--- config.mk ---
export PLATFORM = asap7
export DESIGN_NAME = frame_sequencer_flat
export DESIGN_NICKNAME = d
export VERILOG_FILES = /design/src/rtl/frame_pkg.sv /design/src/rtl/frame_sequencer_if.sv /design/src/rtl/frame_sequencer_vga_timing.sv /design/src/rtl/frame_sequencer.sv /design/src/flat_wrapper.sv
export SDC_FILE = /design/constraint.sdc
export NUM_CORES = 1
export LEC_CHECK = 0
export ABC_AREA = 1
export BUFFER_PORTS_ARGS = -buffer_cell BUFx2_ASAP7_75t_R
export CORE_UTILIZATION = 56
export CORNER = TC
export CTS_CLUSTER_DIAMETER = 15
export DETAILED_ROUTE_END_ITERATION = 6
export GPL_TIMING_DRIVEN = 0
export PLACE_DENSITY = 0.82
export SLEW_MARGIN = 5
export SYNTH_ARGS = -nofsm -noshare
export SYNTH_HDL_FRONTEND = slang
export SYNTH_HIERARCHICAL = 1
export SYNTH_MINIMUM_KEEP_SIZE = 0
export SYNTH_SLANG_ARGS = --single-unit
export TNS_END_PERCENT = 100
--- constraint.sdc ---
# times in ps, capacitances in fF
create_clock -name clk -period 445 [get_ports clk]
set_input_delay 66.75 -clock clk [delete_from_list [all_inputs] [get_ports clk]]
set_output_delay 66.75 -clock clk [all_outputs]
set_load 5 [all_outputs]
--- src/rtl/frame_pkg.sv ---
// Shared constants and board types for the frame sequencer slice.
// Latency: n/a (declarations only).
// Backpressure: n/a.
package frame_pkg;

  // Default 640x480@60 timing
  localparam int H_ACTIVE = 640;
  localparam int H_FP     = 16;
  localparam int H_SYNC   = 96;
  localparam int H_BP     = 48;
  localparam int V_ACTIVE = 480;
  localparam int V_FP     = 10;
  localparam int V_SYNC   = 2;
  localparam int V_BP     = 33;

  localparam int H_TOTAL  = H_ACTIVE + H_FP + H_SYNC + H_BP;
  localparam int V_TOTAL  = V_ACTIVE + V_FP + V_SYNC + V_BP;
  localparam int HS_START = H_ACTIVE + H_FP;
  localparam int HS_END   = HS_START + H_SYNC;
  localparam int VS_START = V_ACTIVE + V_FP;
  localparam int VS_END   = VS_START + V_SYNC;

  localparam int COORD_BITS = 10;

  // Board geometry: 16 cells of 4-bit exponent
  localparam int CELL_BITS = 4;
  localparam int NUM_CELLS = 16;
  localparam int GRID_BITS = CELL_BITS * NUM_CELLS;

  typedef logic [GRID_BITS-1:0] grid_t;
  typedef logic [NUM_CELLS-1:0] mask_t;

  typedef struct packed {
    grid_t grid;
    mask_t new_tiles;
  } board_t;

endpackage

--- src/rtl/frame_sequencer_if.sv ---
// Board update channel from game logic into the frame sequencer.
// Latency: n/a (wires only).
// Backpressure: valid/ready; payload held stable while valid && !ready.
interface frame_sequencer_if;
  import frame_pkg::*;

  grid_t upd_grid;
  mask_t upd_new_tiles;
  logic  upd_valid;
  logic  upd_ready;

  modport master (output upd_grid, output upd_new_tiles, output upd_valid, input upd_ready);
  modport slave  (input upd_grid, input upd_new_tiles, input upd_valid, output upd_ready);

endinterface

--- src/rtl/frame_sequencer_vga_timing.sv ---
// VGA raster counters with sync/blank decode.
// Latency: decodes are combinational from registered x/y (aligned with x/y).
// Backpressure: none, free-running.
module vga_timing #(
  parameter int H_ACTIVE = frame_pkg::H_ACTIVE,
  parameter int H_FP     = frame_pkg::H_FP,
  parameter int H_SYNC   = frame_pkg::H_SYNC,
  parameter int H_BP     = frame_pkg::H_BP,
  parameter int V_ACTIVE = frame_pkg::V_ACTIVE,
  parameter int V_FP     = frame_pkg::V_FP,
  parameter int V_SYNC   = frame_pkg::V_SYNC,
  parameter int V_BP     = frame_pkg::V_BP
) (
  input  logic                             clk,
  input  logic                             rst_n,
  output logic [frame_pkg::COORD_BITS-1:0] x,
  output logic [frame_pkg::COORD_BITS-1:0] y,
  output logic                             hsync,
  output logic                             vsync,
  output logic                             display_on,
  output logic                             vblank_start
);
  import frame_pkg::*;

  localparam int LINE_LEN    = H_ACTIVE + H_FP + H_SYNC + H_BP;
  localparam int FRAME_LINES = V_ACTIVE + V_FP + V_SYNC + V_BP;
  localparam int HS_LO       = H_ACTIVE + H_FP;
  localparam int HS_HI       = HS_LO + H_SYNC;
  localparam int VS_LO       = V_ACTIVE + V_FP;
  localparam int VS_HI       = VS_LO + V_SYNC;

  // Raster scan: x every clock, y on x wrap
  always_ff @(posedge clk or negedge rst_n) begin
    if (!rst_n) begin
      x <= '0;
      y <= '0;
    end else if (x == COORD_BITS'(LINE_LEN - 1)) begin
      x <= '0;
      y <= (y == COORD_BITS'(FRAME_LINES - 1)) ? '0 : y + COORD_BITS'(1);
    end else begin
      x <= x + COORD_BITS'(1);
    end
  end

  // Sync and blanking decode straight off the counters
  always_comb begin
    hsync        = !((x >= COORD_BITS'(HS_LO)) && (x < COORD_BITS'(HS_HI)));
    vsync        = !((y >= COORD_BITS'(VS_LO)) && (y < COORD_BITS'(VS_HI)));
    display_on   = (x < COORD_BITS'(H_ACTIVE)) && (y < COORD_BITS'(V_ACTIVE));
    vblank_start = (x == '0) && (y == COORD_BITS'(V_ACTIVE));
  end

endmodule

--- src/rtl/frame_sequencer.sv ---
// VGA timing plus vblank-synchronous board double buffer and new-tile fade counter.
// Latency: accepted update is displayed after the next vblank_start edge (never bypassed).
// Backpressure: one-deep pending slot; upd_ready low while full except on the commit cycle.
module frame_sequencer #(
  parameter int H_ACTIVE        = frame_pkg::H_ACTIVE,
  parameter int H_FP            = frame_pkg::H_FP,
  parameter int H_SYNC          = frame_pkg::H_SYNC,
  parameter int H_BP            = frame_pkg::H_BP,
  parameter int V_ACTIVE        = frame_pkg::V_ACTIVE,
  parameter int V_FP            = frame_pkg::V_FP,
  parameter int V_SYNC          = frame_pkg::V_SYNC,
  parameter int V_BP            = frame_pkg::V_BP,
  parameter int FADE_START      = 7,
  parameter int FRAMES_PER_STEP = 4
) (
  input  logic                             clk,
  input  logic                             rst_n,
  frame_sequencer_if.slave                 upd,
  output logic [frame_pkg::COORD_BITS-1:0] x,
  output logic [frame_pkg::COORD_BITS-1:0] y,
  output logic                             hsync,
  output logic                             vsync,
  output logic                             display_on,
  output logic                             vblank_start,
  output logic [frame_pkg::GRID_BITS-1:0]  grid,
  output logic [frame_pkg::NUM_CELLS-1:0]  new_tiles,
  output logic [2:0]                       new_tiles_counter
);
  import frame_pkg::*;

  localparam int DIV_W = (FRAMES_PER_STEP > 1) ? $clog2(FRAMES_PER_STEP) : 1;

  board_t             pend;
  logic               full;
  logic               commit;
  logic               accept;
  logic [DIV_W-1:0]   fade_div;

  vga_timing #(
    .H_ACTIVE (H_ACTIVE), .H_FP (H_FP), .H_SYNC (H_SYNC), .H_BP (H_BP),
    .V_ACTIVE (V_ACTIVE), .V_FP (V_FP), .V_SYNC (V_SYNC), .V_BP (V_BP)
  ) u_timing (
    .clk          (clk),
    .rst_n        (rst_n),
    .x            (x),
    .y            (y),
    .hsync        (hsync),
    .vsync        (vsync),
    .display_on   (display_on),
    .vblank_start (vblank_start)
  );

  // Commit frees the slot in the same cycle, so a waiting update can refill it
  always_comb begin
    commit        = vblank_start && full;
    upd.upd_ready = !full || commit;
    accept        = upd.upd_valid && upd.upd_ready;
  end

  // Pending slot: one buffered board waiting for the next vblank
  always_ff @(posedge clk or negedge rst_n) begin
    if (!rst_n) begin
      pend <= '0;
      full <= 1'b0;
    end else if (accept) begin
      pend <= '{grid: upd.upd_grid, new_tiles: upd.upd_new_tiles};
      full <= 1'b1;
    end else if (commit) begin
      full <= 1'b0;
    end
  end

  // Displayed board and fade countdown, only touched on the vblank_start edge
  always_ff @(posedge clk or negedge rst_n) begin
    if (!rst_n) begin
      grid              <= '0;
      new_tiles         <= '0;
      new_tiles_counter <= '0;
      fade_div          <= '0;
    end else if (commit) begin
      grid              <= pend.grid;
      new_tiles         <= pend.new_tiles;
      new_tiles_counter <= (|pend.new_tiles) ? 3'(FADE_START) : 3'd0;
      fade_div          <= '0;
    end else if (vblank_start && (new_tiles_counter != 3'd0)) begin
      if (fade_div == DIV_W'(FRAMES_PER_STEP - 1)) begin
        fade_div          <= '0;
        new_tiles_counter <= new_tiles_counter - 3'd1;
      end else begin
        fade_div <= fade_div + DIV_W'(1);
      end
    end
  end

endmodule

--- src/flat_wrapper.sv ---
// flat-port wrapper written by rule: the top's interface ports become plain ports
module frame_sequencer_flat import frame_pkg::*;
#(
  parameter int H_ACTIVE        = frame_pkg::H_ACTIVE,
  parameter int H_FP            = frame_pkg::H_FP,
  parameter int H_SYNC          = frame_pkg::H_SYNC,
  parameter int H_BP            = frame_pkg::H_BP,
  parameter int V_ACTIVE        = frame_pkg::V_ACTIVE,
  parameter int V_FP            = frame_pkg::V_FP,
  parameter int V_SYNC          = frame_pkg::V_SYNC,
  parameter int V_BP            = frame_pkg::V_BP,
  parameter int FADE_START      = 7,
  parameter int FRAMES_PER_STEP = 4
)
  (clk, rst_n, x, y, hsync, vsync, display_on, vblank_start, grid, new_tiles, new_tiles_counter, upd_upd_grid, upd_upd_new_tiles, upd_upd_valid, upd_upd_ready);
  frame_sequencer_if upd_i ();
  input  logic clk;
  input  logic rst_n;
  output logic [frame_pkg::COORD_BITS-1:0] x;
  output logic [frame_pkg::COORD_BITS-1:0] y;
  output logic hsync;
  output logic vsync;
  output logic display_on;
  output logic vblank_start;
  output logic [frame_pkg::GRID_BITS-1:0] grid;
  output logic [frame_pkg::NUM_CELLS-1:0] new_tiles;
  output logic [2:0] new_tiles_counter;
  input wire logic [$bits(upd_i.upd_grid)-1:0] upd_upd_grid;
  input wire logic [$bits(upd_i.upd_new_tiles)-1:0] upd_upd_new_tiles;
  input wire logic [$bits(upd_i.upd_valid)-1:0] upd_upd_valid;
  output wire logic [$bits(upd_i.upd_ready)-1:0] upd_upd_ready;
  assign upd_i.upd_grid = upd_upd_grid;
  assign upd_i.upd_new_tiles = upd_upd_new_tiles;
  assign upd_i.upd_valid = upd_upd_valid;
  assign upd_upd_ready = upd_i.upd_ready;
  frame_sequencer #(.H_ACTIVE(H_ACTIVE), .H_FP(H_FP), .H_SYNC(H_SYNC), .H_BP(H_BP), .V_ACTIVE(V_ACTIVE), .V_FP(V_FP), .V_SYNC(V_SYNC), .V_BP(V_BP), .FADE_START(FADE_START), .FRAMES_PER_STEP(FRAMES_PER_STEP)) u_core (.clk(clk), .rst_n(rst_n), .upd(upd_i), .x(x), .y(y), .hsync(hsync), .vsync(vsync), .display_on(display_on), .vblank_start(vblank_start), .grid(grid), .new_tiles(new_tiles), .new_tiles_counter(new_tiles_counter));
endmodule
==> impl_metrics.json, run 1 <==
{
  "ys_ff_latch": 186,
  "switching_share_pct": 30.5,
  "p_switching_w": 0.000263,
  "period_share_pct": 95.3,
  "slowest_stage": "DFFASRHQNx1",
  "synth-simple-area-share_pct": 19.6,
  "grt_pass1_wl_microns": 3840,
  "rsz0062_at_grt": "false",
  "via_count": 8556,
  "wl_m2_microns": 874,
  "synthXorXnorAreaFrac_pct": 1.29,
  "area_delta_synth_final_pct": 30.0,
  "ir_drop_mv": 2.75,
  "clk_latency_ps": 85,
  "fin_worst_skew_ps": 6.63,
  "status": "finished clean",
  "drcViolationCount": 0,
  "maxSlewViolCount": 0,
  "power.density_mw_per_mm2": 5320,
  "clk_pin_slew_ps": 18,
  "final_layout_size_suffix_gt1_share_pct": 35.1,
  "period_minus_slack_ps": 424,
  "yosysUniqueCellTypes": 30,
  "clkPwrFrac_pct": 45.5,
  "crit_chain": "BUFx2 -> INVx1 -> NAND2x1 -> OR4x1 -> NOR3x1 -> INVx2 -> NAND2x2 -> BUFx2",
  "gp_congestion": 0.561,
  "ys_top_cells_by_count": "DFFASRHQNx1, NAND2x1, INVx1, NOR2x1, AO21x1",
  "crit_required_ps": 378,
  "fmax_mhz": 2360,
  "worstPathArrival_ps": 357,
  "grt_use_total_pct": 10.4,
  "finalHoldViolations": 0,
  "worst_slew_pin_slew_ps": 154,
  "via_per_inst": 6.16,
  "critical_path_class": "reg2out",
  "setup_tns_ps": 0,
  "avgSynthCellArea_sq_um": 0.155,
  "first_global_vias": 7801,
  "synth.most_common_cell": "DFFASRHQNx1",
  "postRouteWirelength_microns": 2480,
  "synthArstFlopShare_pct": 100,
  "coreArea_sq_um": 217,
  "yosysTopAreaCell": "DFFASRHQNx1",
  "htree_levels": 4,
  "diodes": 0,
  "wl_m3_microns": 1220,
  "cts_sinks": 186,
  "maxCapViolations": 0,
  "p_int_w": 0.000598,
  "die-area_sq_um": 286,
  "m4_length_microns": 281,
  "ys_seq_area_share_pct": 56.6,
  "grt_max_degree": 67,
  "power_frac_seq_pct": 44.7,
  "cts_tree": "built",
  "die_w_microns": 16.9,
  "synth_comb_area_leader": "simple AND/OR/NAND/NOR gates",
  "cts-root-buf": "BUFx4",
  "ant_nets": 0,
  "max_stage_delay_ps": 56,
  "synth-adder-area-share_pct": 0,
  "synth_compound_area_share_pct": 15.3,
  "row_count": 54,
  "slew_headroom_pct": 51.8,
  "min_path_type": "in2async",
  "fin_nets": 1350,
  "setup_viol": 0,
  "start_util_pct": 57.5,
  "fillCellCount": 1084,
  "crit_path_frequent_cell": "BUFx2",
  "postCtsSetupBuffers": 0,
  "drtPass1Iterations": 4,
  "cp-start-kind": "register",
  "io_buffers": 190,
  "die_h_microns": 16.9,
  "synth_warnings": 34,
  "synth-main-ff-cell": "DFFASRHQNx1",
  "first_iter_violations": 182,
  "cp_max_fo": 5,
  "clock_path_buffers": 2,
  "cts_buffers": 17,
  "global_route.overflow_total": 0,
  "power_leakage_nw": 130,
  "r2r_slack_ps": 67,
  "io-pin-count": 191,
  "combinationalPowerShare_pct": 9.8,
  "dp_hpwl_microns": 1800,
  "end_kind": "output pin",
  "fin_util_pct": 74.8,
  "r2r_cells": 10,
  "syn_inst": 806,
  "avgRoutedWirePerCell_microns": 1.79,
  "netlist.area_leader.share_pct": 56.6,
  "synthTopCellsByArea": "DFFASRHQNx1, NAND2x1, NOR2x1",
  "synth_area_sq_um": 125
}
==> state kept, by name, indices dropped and copies added, names as in the netlist <==
name	count
u_core/fade_div	2
u_core/new_tiles_counter	3
u_core/new_tiles	16
u_core/pend	80
u_core/grid	64
u_core/full	1
u_core/u_timing/y	10
u_core/u_timing/x	10
==> through the flow <==
| step | setup slack (ps) | hold slack (ps) | instances | instance area, sq um | power [W] |
|---|---|---|---|---|---|
| 2_1_floorplan | 45.7 | 45.6 | 990 | 133 | 0.000438 |
| 3_3_place_gp | 52.1 | 61.1 | 1288 | 150 | 0.000465 |
| 3_5_place_dp | 75.8 | 60.8 | 1290 | 151 | 0.000467 |
| 4_1_cts | 17.6 | 0.151 | 1323 | 157 | 0.000853 |
| 5_1_grt | 2.83 | -0.248 | 1388 | 162 | 0.000883 |
| 6_report | 20.9 | 4.25 | 1388 | 162 | 0.000861 |
==> worst paths after layout <==
| check | from | to |
|---|---|---|
| worst max-delay path | u_core/u_timing/y[5]$_DFFE_PN0P_ | upd_upd_ready |
| worst min-delay path | rst_n | u_core/new_tiles[14]$_DFFE_PN0P_ |
| worst max register to register | u_core/u_timing/x[4]$_DFF_PN0_ | u_core/pend[46]$_DFFE_PN0P_ |
| worst min register to register | u_core/fade_div[0]$_DFFE_PN0P_ | u_core/fade_div[0]$_DFFE_PN0P_ |
| max in group asynchronous | rst_n | u_core/u_timing/y[1]$_DFFE_PN0P_ |
| min in group clk | upd_upd_grid[40] | u_core/pend[56]$_DFFE_PN0P_ |
==> power by group through the flow <==
stage          Sequential [W]  Clock, W  Combinational, W
6_report             0.000385  0.000392         0.0000841
5_1_grt              0.000385  0.000409         0.0000887
4_1_cts              0.000385  0.000394         0.0000735
3_5_place_dp         0.000394         0         0.0000730
3_3_place_gp         0.000395         0         0.0000695
2_1_floorplan        0.000392         0         0.0000460
==> final cells by class <==
class	instances	area [sq um]	share of cell area, %
buffer	40	3.73	2.31
clock buffer	18	3.54	2.19
clock inverter	14	3.00	1.86
inverter	114	5.16	3.19
multi-input combinational	464	45.1	27.8
sequential	186	70.5	43.6
tap	108	3.15	1.95
tie	186	8.14	5.03
timing repair buffer	258	19.6	12.1
==> cell usage in the layout, fill, tap and decap left out, types with 2 or more instances in the layout <==
cell / netlist / layout
BUFx3: 20 / 20
BUFx24: 0 / 2
TIEHIx1: 2 / 186
INVx6: 0 / 2
BUFx12f: 2 / 2
CKINVDCx5p33: 0 / 2
AOI21x1: 13 / 13
DFFASRHQNx1: 186 / 186
INVx2: 5 / 5
NOR2x2: 7 / 7
INVx3: 0 / 2
AND4x1: 4 / 4
OR3x1: 4 / 4
AND2x2: 5 / 5
INVx1: 108 / 108
INVx4: 0 / 3
BUFx2: 16 / 271
CKINVDCx6p67: 0 / 4
NOR2x1: 104 / 104
AO21x1: 82 / 82
BUFx6f: 2 / 2
OAI21x1: 17 / 17
OR4x1: 4 / 4
NAND2x2: 6 / 6
XOR2x2: 9 / 9
BUFx10: 0 / 16
NAND3x1: 5 / 5
OA21x2: 81 / 81
NOR3x1: 3 / 3
NAND2x1: 113 / 113
AND3x1: 2 / 2
==> logic make-up after synthesis <==
kind of cell,Yosys count
xor gates and xnor gates,10
buffers and inverters,154
and+or+nand+nor,260
AOI/OAI and AO/OA,194
DFF,186
other,2
==> critical path, delay by kind of cell (launching register included) <==
family | cells | cell delay [ps]
simple gates | 4 | 105
buf+inv | 4 | 109
flops | 1 | 56
==> per-layer routing <==
metal	track usage, %	share of wire, %	vias up
M5	3.57	4.2	0
M4	4.08	11	114
M1	-	-	3235
M7	0	0	-
M6	0	0	0
M3	20.5	49	569
M2	23.6	35	4638
==> what timing repair did <==
action	in CTS	in global routing
gates resized for setup	0	0
endpoints found under the setup margin	0	0
endpoints found under the hold margin	12	65
hold buffers	1	65
Power figures use the tool's default switching activity.
==> run 2, diff against run 1 <==
--- a/config.mk
+++ b/config.mk
@@ -7,12 +7,11 @@
 export LEC_CHECK = 0
 export ABC_AREA = 1
 export BUFFER_PORTS_ARGS = -buffer_cell BUFx2_ASAP7_75t_R
-export CORE_UTILIZATION = 56
+export CORE_UTILIZATION = 40
 export CORNER = TC
 export CTS_CLUSTER_DIAMETER = 15
 export DETAILED_ROUTE_END_ITERATION = 6
 export GPL_TIMING_DRIVEN = 0
-export PLACE_DENSITY = 0.82
 export SLEW_MARGIN = 5
 export SYNTH_ARGS = -nofsm -noshare
 export SYNTH_HDL_FRONTEND = slang
==> constraint.sdc (replaced) <==
# times in ps, capacitances in fF
create_clock -name clk -period 520 [get_ports clk]
set_input_delay 78 -clock clk [delete_from_list [all_inputs] [get_ports clk]]
set_output_delay 78 -clock clk [all_outputs]
set_load 5 [all_outputs]
==> impl_metrics.json, run 2 (same netlist as run 1, synthesis figures left out) <==
{
  "first_global_vias": 7921,
  "final_cell_mix": "BUFx2, DFFASRHQNx1, TIEHIx1",
  "cts_tree": "built",
  "min_path_type": "in2reg",
  "htree_levels": 4,
  "area_delta_synth_final_pct": 25.7,
  "start_util_pct": 40.3,
  "postCtsSetupBuffers": 0,
  "critical_path_class": "reg2out",
  "global_route.overflow_total": 0,
  "r2r_cells": 12,
  "final_cells": 1346,
  "fmax_mhz": 2250,
  "layout_commonest_cell": "BUFx2",
  "drtPass1Iterations": 3,
  "dp_hpwl_microns": 1870,
  "first_iter_violations": 153,
  "postCtsHoldBufs": 1,
  "slew_headroom_pct": 50.8,
  "diodes": 0,
  "maxCapViolations": 0,
  "timing.rr.start": "u_core/u_timing/y[5]$_DFFE_PN0P_",
  "worst_slew_pin_slew_ps": 157,
  "period_share_pct": 85.4,
  "crit_path_end": "upd_upd_ready",
  "top_regs": "u_core/pend (80), u_core/grid (64), u_core/new_tiles (16)",
  "cp_max_fo": 5,
  "largest_reg_flops": 80,
  "crit_required_ps": 442,
  "ff_latch_area_sq_um": 70.5,
  "r2r_slack_ps": 129,
  "power_leakage_nw": 126,
  "end_kind": "output pin",
  "ant_nets": 0,
  "drcViolationCount": 0,
  "min_from": "upd_upd_grid[56]",
  "grt_use_total_pct": 8.14,
  "via_per_inst": 6.02,
  "io_buffers": 190,
  "clk_latency_ps": 86,
  "fin_nets": 1286,
  "multiInputGateArea_sq_um": 45.1,
  "grt_pass1_wl_microns": 3970,
  "fin_worst_skew_ps": 6.87,
  "finalHoldViolations": 0,
  "setup_tns_ps": 0,
  "cp-startpoint": "u_core/u_timing/y[5]$_DFFE_PN0P_",
  "maxSlewViolCount": 0,
  "timing.rr.end": "u_core/pend[46]$_DFFE_PN0P_",
  "io-pin-count": 191,
  "die-area_sq_um": 386,
  "clock_path_buffers": 2,
  "die_w_microns": 19.6,
  "gp_congestion": 0.530,
  "clk_pin_slew_ps": 20,
  "cts_resized": 0,
  "die_h_microns": 19.6,
  "ir_drop_mv": 1.95,
  "rsz0062_at_grt": "false",
  "status": "finished clean",
  "avgRoutedWirePerCell_microns": 1.89,
  "period_minus_slack_ps": 444,
  "fillCellCount": 1712,
  "setup_viol": 0,
  "worstPathArrival_ps": 366,
  "cts-root-buf": "BUFx4",
  "via_count": 8109,
  "cp-start-kind": "register",
  "largest_register": "u_core/pend",
  "cts_buffers": 17,
  "postRouteWirelength_microns": 2540,
  "row_count": 65,
  "cts_sinks": 186,
  "power.density_mw_per_mm2": 4640,
  "grt_max_degree": 72,
  "coreArea_sq_um": 309,
  "final_layout_size_suffix_gt1_share_pct": 31.7,
  "place_inst": 1312
}
run 2: worst max-delay path, stage by stage (launching register included):
cell	delay, ps
DFFASRHQNx1	57
BUFx2	31
INVx1	21
NAND2x1	16
OR4x1	38
NOR3x1	36
INVx2	27
NAND2x2	20
BUFx2	31
run 2: worst min path at each step:
stage / end / slack, ps / cells after the start
after floorplan: u_core/fade_div[0]$_DFFE_PN0P_ / 57 / 0
after global placement: u_core/fade_div[0]$_DFFE_PN0P_ / 61 / 1
after detailed placement: u_core/fade_div[0]$_DFFE_PN0P_ / 61 / 1
after CTS: u_core/full$_DFFE_PN0P_ / 9 / 2
after global routing: u_core/pend[77]$_DFFE_PN0P_ / 5 / 2
final: u_core/pend[72]$_DFFE_PN0P_ / 13 / 2
run 2: final cells by class:
type / count / area share (%)
buffer: 40 / 2.38
sequential: 186 / 45.0
multi-input combinational: 464 / 28.8
tap: 130 / 2.42
clock inverter: 11 / 0.801
inverter: 114 / 3.30
timing repair buffer: 194 / 9.54
tie: 186 / 5.20
clock buffer: 21 / 2.55
run 2: per-layer routing:
metal | vias to the layer above | GRT usage [%] | wire [microns]
M1 | 3107 | - | -
M5 | 0 | 3.35 | 147
M3 | 349 | 15.5 | 1180
M7 | - | 0 | 0
M6 | 0 | 0 | 0
M4 | 121 | 2.53 | 177
M2 | 4532 | 18.8 | 1030
run 2: power breakdown:
group          switching [W]  internal [W]
Combinational      0.0000308     0.0000326
Sequential         0.0000154      0.000314
Clock               0.000165      0.000169
Total               0.000211      0.000515
run 2: metrics by stage:
stage	instance area, sq um	setup WS (ps)	total power (W)	hold slack (ps)	utilization (%)
finish	157	75.8	0.000726	12.6	50.7
global route	157	58.9	0.000748	5.41	50.7
CTS	157	73.0	0.000731	8.85	50.7
detailed placement	151	140	0.000400	61.3	48.9
global placement	150	91.8	0.000399	61.5	48.6
floorplan	133	121	0.000375	56.8	-
==> run 3, diff against run 2 <==
--- a/config.mk
+++ b/config.mk
@@ -9,6 +9,7 @@
 export BUFFER_PORTS_ARGS = -buffer_cell BUFx2_ASAP7_75t_R
 export CORE_UTILIZATION = 40
 export CORNER = TC
+export CTS_BUF_LIST = BUFx8_ASAP7_75t_R BUFx16f_ASAP7_75t_R
 export CTS_CLUSTER_DIAMETER = 15
 export DETAILED_ROUTE_END_ITERATION = 6
 export GPL_TIMING_DRIVEN = 0
==> impl_metrics.json, run 3 (same netlist as run 1, synthesis figures left out) <==
{
  "grt_use_total_pct": 8.17,
  "finalHoldViolations": 0,
  "setup_tns_ps": 0,
  "die_h_microns": 19.6,
  "status": "finished clean",
  "drcViolationCount": 0,
  "die_w_microns": 19.6,
  "io_buffers": 190,
  "cp_top_family": "simple AND/OR/NAND/NOR gates",
  "cts_tree": "built",
  "combinationalPowerShare_pct": 7.7,
  "crit_chain": "NAND2x1 -> OR4x1 -> NOR3x1 -> INVx2 -> NAND2x2 -> BUFx2",
  "gp_congestion": 0.530,
  "die-area_sq_um": 386,
  "htree_levels": 4,
  "cts-root-buf": "BUFx8",
  "dp_hpwl_microns": 1870,
  "rsz0062_at_grt": "false",
  "clkPwrFrac_pct": 51.9,
  "power_frac_seq_pct": 40.4,
  "clk_pin_slew_ps": 16,
  "clock_path_buffers": 2,
  "cp_max_fo": 5,
  "drtPass1Iterations": 4,
  "pre_cts_ws_ps": 140,
  "first_iter_violations": 139,
  "critical_path_class": "reg2out",
  "clk_latency_ps": 80,
  "place_inst": 1312,
  "top_regs": "u_core/pend (80), u_core/grid (64), u_core/new_tiles (16)",
  "crit_buf_inv": 2,
  "power.density_mw_per_mm2": 5170,
  "p_int_w": 0.000590,
  "power_leakage_nw": 129,
  "postCtsHoldBufs": 0,
  "largest_register": "u_core/pend",
  "postRouteWirelength_microns": 2530,
  "first_global_vias": 7910,
  "io-pin-count": 191,
  "grt_pass1_wl_microns": 3980,
  "ant_nets": 0,
  "max_stage_delay_ps": 90,
  "fmax_mhz": 2300,
  "avgRoutedWirePerCell_microns": 1.88,
  "fin_nets": 1285,
  "layout_setup_ws_ps": 84.8,
  "via_per_inst": 6.03,
  "fin_worst_skew_ps": 7.96,
  "end_kind": "output pin",
  "layout_commonest_cell": "BUFx2",
  "worst_slew_pin_slew_ps": 171,
  "switching_share_pct": 27.9,
  "final_layout_size_suffix_gt1_share_pct": 31.5,
  "power.total_w": 0.000818,
  "row_count": 65,
  "global_route.overflow_total": 0,
  "slew_headroom_pct": 46.6,
  "coreArea_sq_um": 309,
  "setup_viol": 0,
  "diodes": 0,
  "worstPathArrival_ps": 357,
  "grt_max_degree": 72,
  "cts_buffers": 17,
  "slowest_stage": "DFFASRHQNx1",
  "cts_resized": 0,
  "largest_reg_flops": 80,
  "final_cell_mix": "BUFx2, DFFASRHQNx1, TIEHIx1",
  "p_switching_w": 0.000228,
  "postCtsSetupBuffers": 0,
  "cp-start-kind": "register",
  "min_path_type": "in2async",
  "period_share_pct": 83.7,
  "start_util_pct": 40.3,
  "final_cells": 1345,
  "via_count": 8107,
  "maxSlewViolCount": 0,
  "cts_sinks": 186,
  "ir_drop_mv": 2.74,
  "maxCapViolations": 0,
  "period_minus_slack_ps": 435,
  "crit_required_ps": 442,
  "fin_util_pct": 51.2,
  "area_delta_synth_final_pct": 27.1
}
==> run 3: cell count changes in the layout (fill, tap and decap cells not counted) <==
cell     delta
BUFx2       -2
INVx2       +1
BUFx10     -17
BUFx16f    +16
INVx1       +1
BUFx8       +1
BUFx4       -1
==> run 3: metrics by stage <==
| step | hold slack (ps) | cell area [sq um] |
|---|---|---|
| 4_1_cts | 1.67 | 158 |
| 2_1_floorplan | 56.8 | 133 |
| 3_5_place_dp | 61.3 | 151 |
| 5_1_grt | 9.88 | 158 |
| 3_3_place_gp | 61.5 | 150 |
| 6_report | 13.5 | 158 |
==> run 3: power by group through the flow <==
stage	logic (W)	clock network, W	registers [W]
after floorplan	0.0000393	0	0.000336
after global placement	0.0000603	0	0.000338
after detailed placement	0.0000629	0	0.000337
after CTS	0.0000632	0.000429	0.000331
after global routing	0.0000673	0.000443	0.000331
final	0.0000634	0.000424	0.000330
==> run 3: worst paths after layout <==
check,from,endpoint,slack [ps],depth (start not counted)
min reg2reg,u_core/fade_div[0]$_DFFE_PN0P_,u_core/fade_div[0]$_DFFE_PN0P_,61,1
min,rst_n,u_core/grid[2]$_DFFE_PN0P_,14,2
max in group asynchronous,rst_n,u_core/u_timing/x[3]$_DFF_PN0_,376,3
max,u_core/u_timing/x[4]$_DFF_PN0_,upd_upd_ready,85,6
max reg2reg,u_core/u_timing/x[4]$_DFF_PN0_,u_core/pend[46]$_DFFE_PN0P_,130,10
min in group clk,upd_upd_valid,u_core/full$_DFFE_PN0P_,20,2
==> run 3: worst reg2reg max path, stage delays in order (launching register included) <==
cell	delay [ps]
DFFASRHQNx1	90
NAND2x1	27
OR4x1	45
NOR3x1	36
INVx2	29
NAND2x2	21
NAND2x2	20
BUFx6f	36
BUFx12f	30
NAND2x1	12
OA21x2	24
==> run 3: cell type report <==
| cell class | instances | area (sq um) |
|---|---|---|
| fill | 1702 | 151 |
| sequential | 186 | 70.5 |
| multi-input combinational | 464 | 45.1 |
| timing repair buffer | 193 | 14.9 |
| tie | 186 | 8.14 |
| clock buffer | 19 | 5.66 |
| inverter | 114 | 5.16 |
| tap | 130 | 3.79 |
| buffer | 40 | 3.73 |
| clock inverter | 13 | 1.36 |
==> run 3: routing by layer <==
metal / wire length, microns / global-route usage, % / share of wire [%]
M2: 1020 / 18.9 / 40
M6: 0 / 0 / 0
M5: 147 / 3.32 / 5.8
M3: 1180 / 15.6 / 47
M7: 0 / 0 / 0
M4: 180 / 2.52 / 7.1
